===== src/rtl/decode_issue_queue.sv =====
// ----------------------------------------------------------------------------
// decode_issue_queue
//
// FIFO between the instruction decoder and the register-read stage. It holds
// fully decoded instruction bundles and exchanges them over valid/ready
// handshakes. It decouples decode from register-read stalls and can discard
// all queued bundles on a branch-redirect flush. The bundle contents are
// opaque to this block.
//
// Ports
//   clock_i      in   1            sole clock, rising edge
//   resset_i     in   1            synchronous active-high reset
//   flush_i      in   1            discard all queued entries (synchronous)
//   in_valid_i   in   1            decoder presents a bundle
//   in_ready_o   out  1            queue accepts a bundle this cycle
//   in_bundle_i  in   bundleWidth  decoded bundle from the decoder
//   out_valid_o  out  1            head bundle valid for register-read
//   out_ready_i  in   1            register-read takes the head this cycle
//   out_bundle_o out  bundleWidth  head bundle
//   count_o      out  ptrWidth+1   current occupancy, 0..depth
//
// Configuration macro
//   DECODE_QUEUE_BYPASS_EN : when the queue is empty and both sides handshake
//   with no flush, in_bundle_i passes straight to out_bundle_o in the same
//   cycle and is not stored. Undefined: minimum latency is one cycle.
// ----------------------------------------------------------------------------
module decode_issue_queue #(
    parameter int depth       = 4,
    parameter int ptrWidth    = 2,
    parameter int bundleWidth = 133
) (
    input  logic                   clock_i,
    input  logic                   resset_i,
    input  logic                   flush_i,
    input  logic                   in_valid_i,
    output logic                   in_ready_o,
    input  logic [bundleWidth-1:0] in_bundle_i,
    output logic                   out_valid_o,
    input  logic                   out_ready_i,
    output logic [bundleWidth-1:0] out_bundle_o,
    output logic [ptrWidth:0]      count_o
);

    localparam logic [ptrWidth:0]   full_count = (ptrWidth + 1)'(depth);
    localparam logic [ptrWidth-1:0] ptr_one    = ptrWidth'(1);

    logic [bundleWidth-1:0] storage [depth];
    logic [ptrWidth-1:0]    wr_ptr;
    logic [ptrWidth-1:0]    rd_ptr;
    logic [ptrWidth:0]      count;

    logic push;
    logic pop;
    logic bypass;
    logic do_write;
    logic do_read;

    // Full blocks new input even when a pop happens in the same cycle; this
    // keeps in_ready_o independent of out_ready_i.
    assign in_ready_o = !resset_i && (count != full_count);

`ifdef DECODE_QUEUE_BYPASS_EN
    // Empty queue with both sides handshaking: forward the incoming bundle
    // directly, leaving storage and pointers untouched.
    assign bypass = !resset_i && !flush_i && (count == '0) && in_valid_i && out_ready_i;
`else
    assign bypass = 1'b0;
`endif

    always_comb begin
        out_valid_o  = (count != '0) || bypass;
        out_bundle_o = bypass ? in_bundle_i : storage[rd_ptr];
    end

    assign push     = in_valid_i && in_ready_o;
    assign pop      = out_valid_o && out_ready_i;
    assign do_write = push && !bypass;
    assign do_read  = pop && !bypass;
    assign count_o  = count;

    always_ff @(posedge clock_i) begin
        if (resset_i) begin
            wr_ptr <= '0;
            rd_ptr <= '0;
            count  <= '0;
            // NOTE: storage is cleared on reset so out_bundle_o reads zero
            // afterwards; flush deliberately leaves the contents alone.
            for (int i = 0; i < depth; i++) begin
                storage[i] <= '0;
            end
        end else if (flush_i) begin
            // A same-cycle pop has already been handed to the consumer; a
            // same-cycle push is simply dropped.
            wr_ptr <= '0;
            rd_ptr <= '0;
            count  <= '0;
        end else begin
            if (do_write) begin
                storage[wr_ptr] <= in_bundle_i;
                wr_ptr          <= wr_ptr + ptr_one;
            end
            if (do_read) begin
                rd_ptr <= rd_ptr + ptr_one;
            end
            case ({do_write, do_read})
                2'b10:   count <= count + 1'b1;
                2'b01:   count <= count - 1'b1;
                default: count <= count;
            endcase
        end
    end

endmodule

===== config.mk =====
export PLATFORM = ihp-sg13g2
export DESIGN_NAME = decode_issue_queue
export DESIGN_NICKNAME = d
export VERILOG_FILES = /design/src/rtl/decode_issue_queue.sv
export SDC_FILE = /design/constraint.sdc
export NUM_CORES = 1
export LEC_CHECK = 0
export BUFFER_PORTS_ARGS = -buffer_cell sg13g2_buf_2
export CAP_MARGIN = 20
export CORE_ASPECT_RATIO = 1.25
export CORE_MARGIN = 20
export CORE_UTILIZATION = 35
export CTS_BUF_LIST = sg13g2_buf_8
export CTS_CLUSTER_DIAMETER = 120
export DETAILED_ROUTE_END_ITERATION = 16
export PLACE_DENSITY = 0.62
export SYNTH_ARGS = -nofsm -noshare
export SYNTH_HDL_FRONTEND = slang
export SYNTH_SLANG_ARGS = --single-unit

===== constraint.sdc =====
create_clock -name clock_i -period 3.2 [get_ports clock_i]
set_clock_uncertainty 0.15 [all_clocks]
set_input_delay 0.16 -clock clock_i [delete_from_list [all_inputs] [get_ports clock_i]]
set_output_delay 0.16 -clock clock_i [all_outputs]
set_load 0.005 [all_outputs]

==> results of run 1 <==
## synthesized netlist by cell type, drive strengths merged
master    n  share of area [%]
nor4      2              0.067
buf     159                4.7
nor2b   535                9.9
nand3b    2              0.052
a21o      1              0.026
or3       1              0.026
a22oi     1              0.022
xor2      2              0.059
mux4    133                 10
and4      1              0.030
nand3     3              0.056
nor3      4              0.074
nand4     1              0.022
a221oi    1              0.030
inv       4              0.048
nand2     2              0.030
mux2    532                 20
and2      1              0.019
xnor2     2              0.059
tiehi     1              0.015
or2       1              0.019
a21oi     7               0.15
nand2b    1              0.019
dfrbpq  541                 54
or4       1              0.030
nor2      9               0.13
## sequential cells by signal, summed over array words and instances, names as in the netlist, named ones only
name / count
wr_ptr: 2
rd_ptr: 2
count_o: 3
storage: 532
## logic make-up (layout without fill, tap and decap cells)
family | after synthesis | after routing | share of synthesized area (%)
other | 1 | 541 | 0.0149
AND/OR/NAND/NOR | 564 | 564 | 10.5
buffers and inverters | 163 | 756 | 4.76
flip-flops | 541 | 541 | 54.2
multiplexers | 665 | 665 | 30.1
AO/OA/AOI/OAI | 10 | 10 | 0.230
XOR/XNOR | 4 | 4 | 0.119
## layer usage
| layer | up-vias | wire length [um] |
|---|---|---|
| Metal3 | 97 | 42200 |
| Metal1 | 9113 | - |
| Metal4 | 2 | 651 |
| Metal2 | 7732 | 51900 |
| Metal5 | - | 1 |
## cell type report
cell class                      count  area (um2)
Multi-Input combinational cell   1243       20000
Timing Repair Buffer              651        6600
Clock inverter                      1        7.26
Tie cell                          541        3930
Inverter                            4        23.6
Fill cell                        7922       78000
Sequential cell                   541       26500
Clock buffer                      100        2360
## report_power, final
group / switching, mW / internal, mW
Clock: 1.78 / 2.30
Sequential: 0.0326 / 9.28
Combinational: 0.347 / 0.395
## worst max-delay path, cell delays in order (launching register included)
cell	delay [ns]
dfrbpq_1	0.35
buf_1	0.34
buf_1	0.44
mux4_1	0.36
buf_2	0.10
## metrics by stage
stage               power, mW  area (um2)  setup slack, ns  hold slack (ns)
finish                   14.1       59400            0.913            0.185
detailed placement       10.0       54800            0.696            0.176
floorplan                9.78       52800             1.83            0.139
global route             14.5       59400            0.639           0.0773
CTS                      14.2       59400            0.758            0.127
global placement         10.0       54800            0.756            0.183
## how the worst max path moves through the flow
| stage | to | startpoint | slack, ns | cells after the start |
|---|---|---|---|---|
| floorplan | storage[2][100]$_SDFFCE_PN0P_ | count_o[0]$_SDFFE_PP0P_ | 1.83 | 9 |
| global placement | storage[3][84]$_DFFE_PP_ | resset_i | 0.76 | 8 |
| detailed placement | storage[3][83]$_DFFE_PP_ | resset_i | 0.70 | 8 |
| CTS | storage[3][83]$_DFFE_PP_ | resset_i | 0.76 | 9 |
| global route | out_bundle_o[1] | flip-flop | 0.64 | 4 |
| finish | out_bundle_o[113] | flip-flop | 0.91 | 4 |
==> impl_metrics.env, run 1 <==
export IMPL_syn_avg_cell_area_um2=25.1
export IMPL_worstReg2RegEnd="storage[3][83]$_DFFE_PP_"
export IMPL_min_from="rd_ptr[1]$_SDFFE_PP0P_"
export IMPL_dp_hpwl_mm=71.7
export IMPL_drv_fanout=1
export IMPL_p_leak_nw=5240
export IMPL_synth_cells=1948
export IMPL_cts_buffer_depth=3
export IMPL_powerDensity_nw_per_um2=238
export IMPL_ys_ff_latch=541
export IMPL_cap_violations=0
export IMPL_ys_types=33
export IMPL_r2r_cells=7
export IMPL_gp_congestion=0.528
export IMPL_io_pins=276
export IMPL_grt_overflow=0
export IMPL_die_area_um2=171000
export IMPL_crit_type="reg2out"
export IMPL_seq_area_frac_synth_pct=54.2
export IMPL_cts_tree="done"
export IMPL_synth_area_um2=48900
export IMPL_vias=16944
export IMPL_final_cell_mix="dfrbpq_1 (541), tiehi (541), nor2b_1 (535)"
export IMPL_crit_fanout=8
export IMPL_dp_cells=2842
export IMPL_finalHoldViolations=0
export IMPL_busiest_layer="Metal2"
export IMPL_postCtsSetupBuffers=0
export IMPL_use_metal3_pct=11.7
export IMPL_hold_path_class="reg2reg"
export IMPL_drt_total_wl_mm=94.7
export IMPL_grt_pass1_wl_mm=144
export IMPL_worstPathRequired_ns=2.89
export IMPL_r2r_slack_ns=1.01
export IMPL_use_metal2_pct=17.5
export IMPL_port_buffers=275
export IMPL_ir_drop_mv=5.62
export IMPL_route_detailed_wl_per_inst_um=30.8
export IMPL_start_util_pct=35.6
export IMPL_dr_pass1_iters=4
export IMPL_insertedDiodeCount=0
export IMPL_clockRootBuffer="buf_8"
export IMPL_grt_max_degree=17
export IMPL_rsz0062_at_grt="no"
export IMPL_setup_tns_ns=0
export IMPL_drc=0
export IMPL_grt_pass1_vias=19162
export IMPL_cts_resized=0
export IMPL_syn_to_final_growth_pct=21.7
export IMPL_fp_dieH_um=458
export IMPL_finalSetupViolations=0
export IMPL_ant_nets=0
export IMPL_drive_gt1_share_pct=13.1
export IMPL_final_nets=3206
export IMPL_r2r_start="count_o[2]$_SDFFE_PP0P_"
export IMPL_holdPathStages=2
export IMPL_final_cells=3081
export IMPL_ctsHoldBuffers=138
export IMPL_end_kind="primary output"
export IMPL_relSlewSlack_pct=69.3
export IMPL_violations="max-fanout violations"
export IMPL_use_metal4_pct=0.0146
export IMPL_final_max_slew_viol_count=0
export IMPL_max_freq_ghz=0.437
export IMPL_rows=109
export IMPL_worst_pin_slew_ns=0.770
export IMPL_final_util_pct=43.2
export IMPL_hold_path_end="rd_ptr[1]$_SDFFE_PP0P_"
export IMPL_period_minus_slack_ns=2.29
export IMPL_yosysWarnings=1
export IMPL_grt_use_total_pct=7.18
export IMPL_numCtsBuffers=86
export IMPL_viasPerCell=5.50
export IMPL_antenna_found_initial=0
export IMPL_first_iter_violations=522
export IMPL_outcome="finished with violations"
export IMPL_h_tree_depth=4
export IMPL_dieWidth_um=374
export IMPL_clk_latency_ns=0.39
export IMPL_period_share_pct=71.5
export IMPL_path_clk_slew_ns=0.03
export IMPL_cts_sinks=541
export IMPL_crit_path_start_kind="flip-flop"
export IMPL_coreArea_um2=137000
export IMPL_n_tap_cell=0
export IMPL_crit_arrival_ns=1.98
No activity file was read; power rests on OpenSTA's default activity.
==> run 2, diff against run 1 <==
==> constraint.sdc (replaced) <==
create_clock -name clock_i -period 2.24 [get_ports clock_i]
set_clock_uncertainty 0.15 [all_clocks]
set_input_delay 0.112 -clock clock_i [delete_from_list [all_inputs] [get_ports clock_i]]
set_output_delay 0.112 -clock clock_i [all_outputs]
set_load 0.005 [all_outputs]
==> impl_metrics.env, run 2 (synthesized netlist as in run 1, its figures left out) <==
export IMPL_io_pins=276
export IMPL_rsz0062_at_grt="no"
export IMPL_relSlewSlack_pct=80.8
export IMPL_clk_latency_ns=0.38
export IMPL_grt_overflow=0
export IMPL_dr_pass1_iters=4
export IMPL_vias=16944
export IMPL_final_util_pct=43.6
export IMPL_drv_fanout=1
export IMPL_violations="max-fanout violations"
export IMPL_outcome="finished with violations"
export IMPL_final_cells=3095
export IMPL_final_cell_mix="dfrbpq_1 (541), tiehi (541), nor2b_1 (535)"
export IMPL_n_tap_cell=0
export IMPL_crit_slowest_cell="nor2b_1"
export IMPL_crit_buf_inv=2
export IMPL_grt_pass1_wl_mm=144
export IMPL_end_kind="flip-flop"
export IMPL_postCtsSetupBuffers=0
export IMPL_setup_ws_ns=0.341
export IMPL_grt_pass1_vias=19204
export IMPL_rows=109
export IMPL_first_iter_violations=567
export IMPL_top_register="storage"
export IMPL_worst_pin_slew_ns=0.482
export IMPL_period_minus_slack_ns=1.90
export IMPL_crit_path_start_kind="flip-flop"
export IMPL_finalSetupViolations=0
export IMPL_hold_path_class="in2reg"
export IMPL_fill_cells=7905
export IMPL_crit_type="reg2reg"
export IMPL_dp_hpwl_mm=72.0
export IMPL_ant_nets=0
export IMPL_max_freq_ghz=0.527
export IMPL_syn_to_final_growth_pct=22.6
export IMPL_setup_tns_ns=0
export IMPL_drt_total_wl_mm=94.7
export IMPL_finalHoldViolations=0
export IMPL_largest_reg_flops=532
export IMPL_fp_dieH_um=458
export IMPL_powerDensity_nw_per_um2=335
export IMPL_path_clk_slew_ns=0.03
export IMPL_ir_drop_mv=16.8
export IMPL_cap_violations=0
export IMPL_path_cells="nor2b_1 > a21o_1 > or4_1 > buf_8 > buf_1 > mux2_1"
export IMPL_coreArea_um2=137000
export IMPL_grt_use_total_pct=7.15
export IMPL_h_tree_depth=4
export IMPL_insertedDiodeCount=0
export IMPL_start_util_pct=35.6
export IMPL_crit_fanout=8
export IMPL_drc=0
export IMPL_gp_congestion=0.522
export IMPL_post_place_ws_ns=0.274
export IMPL_crit_arrival_ns=2.01
export IMPL_critical_path_top_delay_family="simple AND/OR/NAND/NOR gates"
export IMPL_clockRootBuffer="buf_8"
export IMPL_cts_buffer_depth=3
export IMPL_port_buffers=275
export IMPL_route_detailed_wl_per_inst_um=30.6
export IMPL_cts_sinks=541
export IMPL_dp_cells=2859
export IMPL_cts_tree="done"
export IMPL_numCtsBuffers=85
export IMPL_viasPerCell=5.47
export IMPL_hold_ws_ns=0.166
export IMPL_dieWidth_um=374
export IMPL_max_stage_delay_ns=0.29
export IMPL_drive_gt1_share_pct=14.9
export IMPL_die_area_um2=171000
export IMPL_final_max_slew_viol_count=0
export IMPL_period_share_pct=84.8
export IMPL_final_nets=3221
export IMPL_p_leak_nw=5210
export IMPL_grt_max_degree=17
export IMPL_antenna_found_initial=0
export IMPL_worstPathRequired_ns=2.35
[run 2: cell count changes in the layout (fill, tap and decap cells not counted), sizes merged]
| cell | change |
|---|---|
| inv | +1 |
| buf | +14 |
| dlygate4sd3 | -1 |
[run 2: stage by stage]
| step | power, mW | instance area, um2 |
|---|---|---|
| floorplan | 14.0 | 52800 |
| global placement | 14.3 | 55400 |
| detailed placement | 14.4 | 55400 |
| CTS | 20.2 | 59900 |
| global route | 20.6 | 59900 |
| finish | 20.1 | 59900 |
[run 2: area by class of cell]
type | instances | area (um2) | area share [%]
clock buffer | 97 | 2290 | 3.82
clock inverter | 2 | 12.7 | 0.0212
inverter | 4 | 23.6 | 0.0394
multi-input combinational | 1243 | 20000 | 33.4
sequential | 541 | 26500 | 44.2
tie | 541 | 3930 | 6.55
timing repair buffer | 667 | 7120 | 11.9
[run 2: worst min-delay path: stages]
cell and delay, ns:
dlygate4sd3_1 0.34, buf_2 0.09, mux2_1 0.09
[run 2: power by group]
group / internal [mW] / total [mW] / switching, mW
registers: 13.3 / 13.3 / 0.0457
logic: 0.576 / 1.07 / 0.498
clock network: 3.18 / 5.70 / 2.51
total: 17.0 / 20.1 / 3.05
[run 2: worst paths after layout]
kind	from	end	slack, ns	cells after the start
max	count_o[2]$_SDFFE_PP0P_	storage[0][93]$_SDFFCE_PN0P_	0.34	6
min	in_bundle_i[68]	storage[2][68]$_SDFFCE_PN0P_	0.17	3
max reg2reg	count_o[2]$_SDFFE_PP0P_	storage[0][93]$_SDFFCE_PN0P_	0.34	6
min reg2reg	rd_ptr[1]$_SDFFE_PP0P_	flip-flop	0.18	2
[run 2: repair_timing]
item,4_1_cts,5_1_grt
hold endpoints to repair,541,0
resized for setup,0,0
hold buffers,137,0
[run 2: per-layer routing]
metal | routed length [um] | global-route usage, %
Metal5 | 0 | 0
Metal4 | 481 | 0
Metal3 | 42000 | 11.6
Metal2 | 52200 | 17.5
